==> config.mk <==
export PLATFORM = ihp-sg13g2
export DESIGN_NAME = uart_tx_arbiter
export DESIGN_NICKNAME = d
export VERILOG_FILES = /design/src/rtl/uart_tx_arbiter.sv
export SDC_FILE = /design/constraint.sdc
export NUM_CORES = 1
export LEC_CHECK = 0
export BUFFER_PORTS_ARGS = -buffer_cell sg13g2_buf_4
export CAP_MARGIN = 5
export CORE_AREA = 20 20 84 87
export CTS_BUF_LIST = sg13g2_buf_16
export DETAILED_ROUTE_END_ITERATION = 16
export DIE_AREA = 0 0 104 107
export SLEW_MARGIN = 20
export SYNTH_ARGS = -nofsm -noshare
export SYNTH_HDL_FRONTEND = slang
export SYNTH_SLANG_ARGS = --single-unit
==> constraint.sdc <==
create_clock -name clk -period 0.95 [get_ports clk]
set_input_delay 0.0475 -clock clk [delete_from_list [all_inputs] [get_ports clk]]
set_output_delay 0.0475 -clock clk [all_outputs]
set_load 0.02 [all_outputs]
==> src/rtl/uart_tx_arbiter.sv <==
// uart_tx_arbiter: round-robin arbiter sharing one uart_tx byte interface
// among NUM_REQ requesters. A grant is held for a whole packet (until the
// byte flagged req_last) or until MAX_BURST bytes have gone out (0 = no limit).
//
// Build option: define ARB_HDR_EN to emit a header byte (8'hA0 | grant_id)
// before the first byte of every grant. Without it, IDLE goes straight to LOCKED.
//
// Handshake: a byte moves on a rising clk edge where valid and ready are both
// high; a requester holds data/last/valid stable until it sees ready.
// dbg_state exposes the FSM state register for checkers.
module uart_tx_arbiter #(
    parameter int NUM_REQ   = 4,
    parameter int MAX_BURST = 0,
    parameter int ID_W      = 2
) (
    input  logic                 clk,
    input  logic                 rst,
    input  logic [NUM_REQ*8-1:0] req_data,
    input  logic [NUM_REQ-1:0]   req_valid,
    input  logic [NUM_REQ-1:0]   req_last,
    output logic [NUM_REQ-1:0]   req_ready,
    output logic [7:0]           tx_data,
    output logic                 tx_valid,
    input  logic                 tx_ready,
    output logic [ID_W-1:0]      grant_id,
    output logic                 busy,
    output logic [1:0]           dbg_state
);

    localparam int BW = (MAX_BURST == 0) ? 1 : $clog2(MAX_BURST + 1);
    localparam logic [BW-1:0]   BURST_LAST = BW'((MAX_BURST == 0) ? 0 : MAX_BURST - 1);
    localparam logic [ID_W-1:0] RR_RESET   = ID_W'(NUM_REQ - 1);

`ifdef ARB_HDR_EN
    typedef enum logic [1:0] {
        ST_IDLE   = 2'd0,
        ST_LOCKED = 2'd1,
        ST_HDR    = 2'd2
    } state_t;
`else
    typedef enum logic [1:0] {
        ST_IDLE   = 2'd0,
        ST_LOCKED = 2'd1
    } state_t;
`endif

    state_t          state_q, state_d;
    logic [ID_W-1:0] grant_q, grant_d;
    logic [ID_W-1:0] rr_ptr_q, rr_ptr_d;
    logic            busy_q, busy_d;
    logic [BW-1:0]   burst_cnt_q, burst_cnt_d;

    logic [ID_W-1:0] pick_idx;
    logic            pick_found;
    logic [ID_W-1:0] cand;
    logic            g_valid;
    logic            g_last;
    logic [7:0]      g_data;
    logic            xfer;
    logic            release_now;

    // Granted requester's view; the grant index selects one byte lane
    always_comb begin
        g_valid     = req_valid[grant_q];
        g_last      = req_last[grant_q];
        g_data      = req_data[{grant_q, 3'b000} +: 8];
        xfer        = (state_q == ST_LOCKED) && g_valid && tx_ready;
        release_now = xfer && (g_last || ((MAX_BURST != 0) && (burst_cnt_q == BURST_LAST)));
    end

    // Round-robin search: first valid requester above rr_ptr, wrapping
    always_comb begin
        pick_idx   = '0;
        pick_found = 1'b0;
        cand       = '0;
        for (int i = 1; i <= NUM_REQ; i++) begin
            cand = ID_W'((int'(rr_ptr_q) + i) % NUM_REQ);
            if (!pick_found && req_valid[cand]) begin
                pick_found = 1'b1;
                pick_idx   = cand;
            end
        end
    end

    // State register and grant bookkeeping
    always_ff @(posedge clk) begin
        if (rst) begin
            state_q     <= ST_IDLE;
            grant_q     <= '0;
            rr_ptr_q    <= RR_RESET;
            busy_q      <= 1'b0;
            burst_cnt_q <= '0;
        end else begin
            state_q     <= state_d;
            grant_q     <= grant_d;
            rr_ptr_q    <= rr_ptr_d;
            busy_q      <= busy_d;
            burst_cnt_q <= burst_cnt_d;
        end
    end

    // Next-state: grant from IDLE, release on last byte or burst limit
    always_comb begin
        state_d     = state_q;
        grant_d     = grant_q;
        rr_ptr_d    = rr_ptr_q;
        busy_d      = busy_q;
        burst_cnt_d = burst_cnt_q;
        case (state_q)
            ST_IDLE: begin
                if (pick_found) begin
                    grant_d     = pick_idx;
                    busy_d      = 1'b1;
                    burst_cnt_d = '0;
`ifdef ARB_HDR_EN
                    state_d     = ST_HDR;
`else
                    state_d     = ST_LOCKED;
`endif
                end
            end
`ifdef ARB_HDR_EN
            ST_HDR: begin
                // Header byte is not counted toward the burst
                if (tx_ready) begin
                    state_d = ST_LOCKED;
                end
            end
`endif
            ST_LOCKED: begin
                if (release_now) begin
                    rr_ptr_d    = grant_q;
                    burst_cnt_d = '0;
                    busy_d      = 1'b0;
                    state_d     = ST_IDLE;
                end else if (xfer) begin
                    burst_cnt_d = burst_cnt_q + 1'b1;
                end
            end
            default: begin
                state_d = ST_IDLE;
                busy_d  = 1'b0;
            end
        endcase
    end

    // Outputs: LOCKED is a combinational pass-through of the granted requester
    always_comb begin
        tx_valid  = 1'b0;
        tx_data   = 8'h00;
        req_ready = '0;
        case (state_q)
            ST_LOCKED: begin
                tx_valid           = g_valid;
                tx_data            = g_data;
                req_ready[grant_q] = tx_ready;
            end
`ifdef ARB_HDR_EN
            ST_HDR: begin
                tx_valid = 1'b1;
                tx_data  = 8'hA0 | (8'(grant_q) & 8'h0F);
            end
`endif
            default: begin
                tx_valid  = 1'b0;
                tx_data   = 8'h00;
                req_ready = '0;
            end
        endcase
    end

    assign grant_id  = grant_q;
    assign busy      = busy_q;
    assign dbg_state = state_q;

endmodule

==> results of run 1 <==
[timing repair]
action / CTS / global route
pin swaps: 1 / 3
setup buffers: 1 / 1
gates cloned: 0 / 0
resized for setup: 3 / 2
endpoints found under the setup margin: 10 / 10
[worst max-delay path, cell delays in order, from the launching register on]
cell and delay [ns]:
dfrbpq_2 0.21, and2_1 0.12, a22oi_1 0.07, o21ai_1 0.21, mux2_1 0.21
[power groups by stage]
stage | sequential (mW) | clock [mW] | combinational, mW
3_3_place_gp | 0.307 | 0 | 0.401
2_1_floorplan | 0.309 | 0 | 0.207
6_report | 0.307 | 0.563 | 0.408
3_5_place_dp | 0.308 | 0 | 0.402
4_1_cts | 0.306 | 0.569 | 0.411
5_1_grt | 0.310 | 0.585 | 0.436
[cells by family after synthesis]
| kind of cell | share of synthesized area [%] |
|---|---|
| DFF | 20.9 |
| buffers and inverters | 8.19 |
| muxes | 32.2 |
| xor gates and xnor gates | 1.24 |
| other | 1.24 |
| AOI/OAI and AO/OA | 8.19 |
| and+or+nand+nor | 28.1 |
[path summary, 6_finish.rpt]
check / slack, ns / from / cells after the start / endpoint
worst max-delay path: 0.002 / grant_id[1] / 4 / rr_ptr_q[0]
worst min-delay path: 0.09 / rst / 2 / busy
worst max register to register: 0.002 / grant_id[1] / 4 / rr_ptr_q[0]
worst min register to register: 0.45 / grant_id[0] / 3 / grant_id[0]
[state kept, by name, indices dropped and copies added (netlist names)]
name      cells
rr_ptr_q      2
busy          1
grant_id      2
[per-stage QoR]
step	util [%]	setup TNS [ns]	instances	hold slack [ns]
detailed placement	50.2	-0.0244	143	0.216
global route	54.5	-0.163	149	0.101
global placement	50.2	0	143	0.212
finish	54.5	0	149	0.0926
floorplan	-	0	81	0.103
CTS	54.2	0	148	0.0927
[cell type report]
class                      count  area share, %
inverter                       5           1.22
timing repair buffer          70           42.8
tie                            6           1.95
sequential                     5           11.1
clock buffer                   3           6.09
clock inverter                 1          0.244
multi-input combinational     59           36.6
[cells in the final DEF, fill, tap and decap left out, drive strengths merged]
cell,Yosys,final
o21ai,4,4
and2,10,10
nor2,6,6
nand3b,1,1
tiehi,1,5
nand3,3,3
nor2b,3,3
xor2,1,1
nor3,3,3
buf,6,73
or2,6,6
nand2b,4,4
mux2,4,4
a221oi,2,2
tielo,1,1
inv,5,6
mux4,8,8
a21oi,1,1
a22oi,2,2
nor4,1,1
dfrbpq,5,5
[cell usage after synthesis, drive strengths merged (4+ instances only)]
master	instances	area (sq um)
o21ai	4	36.3
nor2	6	43.5
dfrbpq	5	245
mux4	8	305
buf	6	68.9
inv	5	27.2
and2	10	90.7
nand2b	4	36.3
mux2	4	72.6
or2	6	54.4
[layer usage]
metal	vias to the layer above	track usage (%)
Metal5	-	0
Metal4	0	0
Metal3	9	7.87
Metal2	333	12.8
Metal1	422	-
==> flow_summary_export.csv, run 1 <==
group,metric,value,unit
drt,dr_wl_metal3,1720,microns
pwr,intPower,1.01,mW
floorplan,fp.dieW,104,microns
worst_setup_path,startpoint_type,"flip-flop",
sta,setup_ws,0.00209,ns
cells_and_area,final_area,0.00224,sq mm
worst_setup_path,worstSetupPathType,"flip-flop to flip-flop",
floorplan,n_tap_cell,0,
drt,wl_metal2,2180,microns
pwr,pwr-share-comb,31.9,%
drt,final_antenna_net_count,0,
pwr,p_switching,264,uW
synth,seq_area_frac_synth,20.9,%
sta,fmax,1050,MHz
floorplan,core_area,0.00410,sq mm
cells_and_area,antenna_cells,0,
drt,routed_via_density,5.13,
global_routing,grt_pass1_wl,5790,microns
global_routing,grt_pass1_vias,809,
pwr,p_total,1.28,mW
global_routing,grt_max_degree,9,
clocking,insertion_delay,0.12,ns
drt,drt_iter0_markers,40,
sta,finalMaxSlewViolations,0,
global_routing,grt_usage,4.98,%
sta,relSlewSlack,91.2,%
clocking,cts_root_buffer,"buf_16",
drt,wl,3920,microns
placement,dp_hpwl,3530,microns
floorplan,die_y,107,microns
floorplan,io_pins,61,
synth,syn-mean-instance-area,15.2,sq um
clocking,clk_pin_slew,0.02,ns
clocking,cts_made_buffers,3,
floorplan,initial_core_util,28.6,%
sta,setup_viol,0,
worst_setup_path,cp_max_fo,7,
sta,drv_fanout,0,
pwr,leakage,138,nW
synth,synth_cell_types,24,
cells_and_area,multiInputGateArea,818,sq um
sta,hold_violations,0,
worst_setup_path,worstSetupEndpointType,"flip-flop",
floorplan,dieArea,0.0111,sq mm
drt,route.detailed.drc,0,
pwr,p_per_area,572,mW/mm^2
drt,num_vias,764,
global_routing,antenna_found_initial,0,
cells_and_area,drive_gt1_share,45.0,%
synth,syn_area,0.00117,sq mm
global_routing,gr-total-overflow,0,
cells_and_area,n_fill_cell,246,
pwr,pwr-share-seq,24.0,%
sta,post-route-min-period,0.948,ns
placement,gp_congestion,0.578,
drt,dr.max_layer_used,"Metal4",
pwr,vdd.ir_drop.worst,9.12,mV
synth,ys.warnings.count,1,
cells_and_area,seq_area,249,sq um
drt,wl_per_cell,26.3,microns
synth,ys.flop_type,"dfrbpq_1",
clocking,clock_path_buffers,2,
sta,rsz0062_at_grt,"yes",
job,maxCapViolCount,0,
placement,io_buffers,59,
cells_and_area,area_growth,90.4,%
clocking,holdBufCountCts,0,
sta,post-route-period-util,99.8,%
drt,drt_pass1_iterations,4,
sta,skew,0.000905,ns
clocking,cts_sinks,5,
placement,placed_area,0.00206,sq mm
clocking,cts_max_level,1,
run_status,status,"finished clean",
worst_setup_path,cp.arrival,0.95,ns
floorplan,num_rows,17,
sta,tightest_slew,0.222,ns
placement,dp_worst_setup_slack,-0.0129,ns
synth,ys_seq_elements,5,
pwr,swShare,20.7,%
clocking,cts_tree,"done",
cells_and_area,nets,193,
worst_setup_path,required,0.95,ns
synth,synthCells,77,
pwr,power_frac_clock,44.0,%
hold_path,hp-class,"input pin to flip-flop",
drt,routed-wl-metal4,21,microns
Note: power is estimated with default switching activity, not from simulation.
==> inputs of run 2 (changes only) <==
PLACE_DENSITY_LB_ADDON = 0.12   (was default)
==> run 2 against run 1 <==
- flip-flop and latch count stayed put
- core utilization is 2.0 points higher
- critical endpoint unchanged
- die area stayed put
- non-clock buffer count is 2 higher
- clock power hardly changed
- critical path depth stayed put
- clock skew is 0.00063 ns higher
- hold slack worse by 0.0013 ns
- maximum frequency is 0.83% higher
- design area is 3.7% higher
- clock-buffer cell count stayed put
==> flow_summary_export.csv, run 2 (same netlist as run 1, synthesis figures left out) <==
group,metric,value,unit
floorplan,num_rows,17,
floorplan,initial_core_util,28.6,%
global_routing,grt_usage,5.76,%
sta,post-route-min-period,0.940,ns
drt,drt_iter0_markers,48,
cells_and_area,antenna_cells,0,
drt,num_vias,752,
cells_and_area,final_cell_mix,"60 x buf_4, 10 x and2_1, 8 x mux4_1, 7 x buf_1",
clocking,holdBufCountCts,0,
drt,drt_pass1_iterations,4,
clocking,clk_pin_slew,0.02,ns
worst_setup_path,startpoint_type,"flip-flop",
drt,final_antenna_net_count,0,
placement,gp_congestion,0.593,
floorplan,dieArea,0.0111,sq mm
floorplan,core_area,0.00410,sq mm
sta,post-route-period-util,99.0,%
floorplan,die_y,107,microns
floorplan,fp.dieW,104,microns
sta,finalMaxSlewViolations,0,
worst_setup_path,worstSetupPathType,"flip-flop to flip-flop",
cells_and_area,area_growth,97.5,%
clocking,cts_tree,"done",
worst_setup_path,cp_max_fo,6,
sta,drv_fanout,0,
drt,routed_via_density,4.98,
pwr,power_frac_clock,43.0,%
cells_and_area,seq_area,249,sq um
cells_and_area,fin_util,56.5,%
cells_and_area,nets,195,
clocking,insertion_delay,0.12,ns
drt,wl,4420,microns
clocking,cts_root_buffer,"buf_16",
placement,placed_cells,145,
clocking,clock_path_buffers,2,
worst_setup_path,cp.arrival,0.94,ns
run_status,status,"finished clean",
pwr,p_total,1.31,mW
sta,skew,0.00153,ns
pwr,p_switching,277,uW
global_routing,grt_pass1_wl,6400,microns
cells_and_area,drive_gt1_share,47.0,%
placement,dp_hpwl,3940,microns
sta,rsz0062_at_grt,"yes",
worst_setup_path,required,0.95,ns
hold_path,hp-class,"input pin to flip-flop",
clocking,cts_max_level,1,
clocking,cts_made_buffers,3,
worst_setup_path,worstSetupEndpointType,"flip-flop",
cells_and_area,n_fill_cell,234,
cells_and_area,final_common_cell,"buf_4",
sta,hold_violations,0,
placement,io_buffers,59,
drt,wl_per_cell,29.3,microns
sta,hold_ws,0.0913,ns
pwr,pwr-share-comb,33.7,%
pwr,p_per_area,567,mW/mm^2
global_routing,grt_pass1_vias,788,
cells_and_area,layout.cells.non_filler,151,
pwr,leakage,135,nW
floorplan,io_pins,61,
pwr,intPower,1.04,mW
floorplan,n_tap_cell,0,
clocking,cts_sinks,5,
pwr,vdd.ir_drop.worst,3.61,mV
sta,setup_viol,0,
sta,tightest_slew,0.230,ns
global_routing,antenna_found_initial,0,
sta,relSlewSlack,90.8,%
job,maxCapViolCount,0,
sta,fmax,1060,MHz
pwr,pwr-share-seq,23.3,%
global_routing,gr-total-overflow,0,
global_routing,grt_max_degree,9,
pwr,swShare,21.1,%
cells_and_area,multiInputGateArea,826,sq um
drt,route.detailed.drc,0,
[run 2: cell types whose count changed in the layout (fill, tap and decap cells not counted), sizes merged]
cell and delta:
buf +2
[run 2: critical path, cell delays in order (launching register included)]
cell      delay (ns)
dfrbpq_2        0.21
and2_1          0.11
a22oi_1         0.08
o21ai_1         0.22
mux2_1          0.21
[run 2: final cells by class]
cell class / count / area share [%]
Clock inverter: 1 / 0.235
Multi-Input combinational cell: 59 / 35.6
Sequential cell: 5 / 10.7
Clock buffer: 3 / 5.87
Tie cell: 6 / 1.88
Inverter: 5 / 1.17
Timing Repair Buffer: 72 / 44.5
[run 2: metrics by stage]
step	TNS (ns)	area (sq um)	setup slack (ns)
after floorplan	0	1200	0.0244
after global placement	0	2090	0.0373
after detailed placement	0	2090	0.0132
after CTS	0	2280	0.00359
after global routing	-0.123	2320	-0.0421
final	0	2320	0.00991
[run 2: metal layers]
metal / vias up / global-route usage (%) / part of all wire [%] / routed length (microns)
Metal1: 429 / - / - / -
Metal2: 310 / 17.2 / 63 / 2770
Metal3: 13 / 7.41 / 37 / 1620
Metal4: 0 / 0 / 0.77 / 34
Metal5: - / 0 / 0 / 0
[run 2: final timing paths]
check,from,to,slack [ns],cells past startpoint
worst min-delay path,rst,grant_id[1],0.09,2
worst max-delay path,grant_id[1],rr_ptr_q[0],0.01,4
worst max register to register,grant_id[1],rr_ptr_q[0],0.01,4
worst min register to register,grant_id[0],grant_id[0],0.45,3
[run 2: power by group through the flow]
stage | Sequential [mW] | Clock, mW | Combinational [mW]
final | 0.307 | 0.565 | 0.443
after global routing | 0.308 | 0.585 | 0.470
after CTS | 0.307 | 0.573 | 0.433
after detailed placement | 0.306 | 0 | 0.417
after global placement | 0.305 | 0 | 0.412
after floorplan | 0.309 | 0 | 0.207
[run 2: repair_timing]
action | in CTS | in global routing
setup endpoints to repair | 8 | 10
setup buffers | 1 | 1
pin swaps | 0 | 2
gates cloned | 0 | 0
gates resized for setup | 7 | 4
==> inputs of run 3 (changes only) <==
ABC_AREA = 1   (was default)
CORE_AREA = 20 20 87 90   (was 20 20 84 87)
DIE_AREA = 0 0 107 110   (was 0 0 104 107)
clock period = 1.19 ns   (was 0.95 ns; I/O delays follow)
==> run 3 against run 2 <==
- synthesized area is 11% higher
- highest routed layer unchanged
- die area grew 5.8%
- clock skew down 0.0014 ns
- core utilization is 1.3 points lower
- synthesized cell count increased by 65%
- non-clock buffer count down 4
- design area grew 2.2%
- largest power group unchanged
- clock power shrank 21%
- final cell count is 32% higher
- sequential power decreased by 15%
==> flow_summary_export.csv, run 3 <==
group,metric,value,unit
global_routing,grt_max_degree,9,
drt,final_antenna_net_count,0,
sta,setup_viol,0,
floorplan,core_area,0.00429,sq mm
cells_and_area,final_cell_mix,"59 x buf_4, 34 x nand2_1, 18 x a22oi_1, 11 x inv_1, 11 x nor2_1",
floorplan,die_y,110,microns
worst_setup_path,required,1.13,ns
worst_setup_path,worstSetupPathType,"flip-flop to output pin",
floorplan,io_pins,61,
clocking,clk_pin_slew,0.02,ns
floorplan,fp.dieW,107,microns
placement,dp_hpwl,4190,microns
sta,post-route-period-util,91.7,%
drt,num_vias,1022,
synth,yosys.area.top_type,"nand2_1",
clocking,cts_root_buffer,"buf_16",
sta,tightest_slew,0.178,ns
sta,fmax,916,MHz
clocking,cts_max_level,1,
drt,wl_per_cell,23.6,microns
clocking,cts_made_buffers,3,
synth,synth_most_common_cell,"nand2_1",
global_routing,antenna_found_initial,0,
synth,ys.flop_type,"dfrbpq_1",
sta,tns,0,ns
global_routing,gr-total-overflow,0,
sta,rsz0062_at_grt,"no",
synth,synth_top_area_share,20.0,%
sta,relSlewSlack,92.9,%
synth,synth_cell_types,25,
placement,io_buffers,59,
floorplan,num_rows,17,
drt,drt_pass1_iterations,4,
placement,gp_congestion,0.490,
synth,syn_area,0.00131,sq mm
cells_and_area,layout.cells.non_filler,199,
hold_path,hp-class,"input pin to flip-flop",
synth,ys_seq_elements,5,
clocking,cts_sinks,5,
synth,synthCells,127,
cells_and_area,final_common_cell,"buf_4",
clocking,insertion_delay,0.12,ns
global_routing,grt_pass1_wl,7240,microns
sta,drv_fanout,0,
global_routing,grt_usage,5.63,%
clocking,clock_path_buffers,2,
worst_setup_path,worstSetupEndpointType,"output pin",
clocking,cts_tree,"done",
floorplan,initial_core_util,30.5,%
worst_setup_path,cp_max_fo,6,
synth,yosys-top-cells-area,"nand2_1 20%, dfrbpq_1 19%, a22oi_1 15%",
cells_and_area,n_fill_cell,261,
cells_and_area,antenna_cells,0,
sta,post-route-min-period,1.09,ns
cells_and_area,drive_gt1_share,41.7,%
drt,route.detailed.drc,0,
run_status,status,"finished clean",
placement,placed_cells,192,
cells_and_area,nets,243,
drt,wl,4700,microns
synth,seq_area_frac_synth,18.8,%
synth,syn-mean-instance-area,10.3,sq um
sta,hold_violations,0,
pwr,p_per_area,468,mW/mm^2
pwr,leakage,139,nW
drt,routed_via_density,5.14,
floorplan,dieArea,0.0118,sq mm
floorplan,n_tap_cell,0,
sta,skew,0.0000937,ns
synth,ys.warnings.count,1,
job,maxCapViolCount,0,
worst_setup_path,cp.arrival,1.03,ns
pwr,p_total,1.11,mW
global_routing,grt_pass1_vias,1081,
synth,synth_common_cells,"36 x nand2_1, 18 x a22oi_1, 12 x nor2_1, 10 x inv_1, 9 x a21oi_1",
sta,finalMaxSlewViolations,0,
worst_setup_path,startpoint_type,"flip-flop",
cells_and_area,area_growth,81.4,%
pwr,vdd.ir_drop.worst,3.91,mV
drt,drt_iter0_markers,48,
run 3: changes by cell type after synthesis, moves of 8 or more:
cell / delta
nand2_1: +36
a22oi_1: +16
and2_1: -10
a21oi_1: +8
mux4_1: -8
run 3: cell families (layout without fill, tap and decap cells):
logic type / count (synthesis) / after routing / share of synthesized area, %
AO/OA/AOI/OAI: 31 / 31 / 24.4
XOR/XNOR: 2 / 2 / 2.22
buffers and inverters: 18 / 86 / 10.3
flip-flops: 5 / 5 / 18.8
other: 2 / 6 / 1.11
AND/OR/NAND/NOR: 69 / 69 / 43.2
run 3: metrics by stage:
step | hold WS [ns] | instance area, sq um | utilization, % | worst slack (ns)
after CTS | 0.182 | 2340 | 54.5 | 0.0171
after detailed placement | 0.305 | 2190 | 51.1 | 0.133
after global routing | 0.199 | 2370 | 55.3 | 0.0161
after global placement | 0.305 | 2190 | 51.1 | 0.105
after floorplan | 0.207 | 1340 | - | 0.232
final | 0.190 | 2370 | 55.3 | 0.0986
run 3: worst max-delay path, stage by stage, from the launching register on:
cell      delay (ns)
dfrbpq_1        0.27
nand2_2         0.13
inv_2           0.08
buf_1           0.12
a22oi_1         0.08
a21oi_1         0.10
buf_4           0.13
run 3: path summary, 6_finish.rpt:
path                             startpoint          end  slack [ns]  cells after the start
worst min register to register  rr_ptr_q[0]  rr_ptr_q[0]        0.35                      2
worst max register to register  grant_id[1]  rr_ptr_q[1]        0.16                     10
worst min-delay path                    rst  rr_ptr_q[1]        0.19                      3
worst max-delay path            grant_id[1]   tx_data[6]         0.1                      6
run 3: final cells by class:
type	count	area (sq um)	share of cell area [%]
flip-flops and latches	5	249	10.5
clock inverters	1	5.44	0.230
multi-input cells	102	924	39.0
repair buffers	68	925	39.1
inverters	14	87.1	3.68
clock buffers	3	136	5.74
tie cells	6	43.5	1.84
run 3: metal layers:
layer,up-vias,wire length [microns],track usage [%]
Metal1,566,-,-
Metal2,450,2600,14.0
Metal3,6,2080,8.98
Metal4,0,23,0
Metal5,-,0,0
run 3: power breakdown:
| part | internal [mW] | switching [mW] |
|---|---|---|
| clock | 0.368 | 0.0759 |
| sequential | 0.240 | 0.0210 |
| combinational | 0.201 | 0.203 |
run 3: what timing repair did:
action,CTS,global route
setup buffers,0,3
hold endpoints to repair,0,0
pin swaps,0,1
hold buffers,0,0
resized for setup,1,5
setup endpoints to repair,3,9
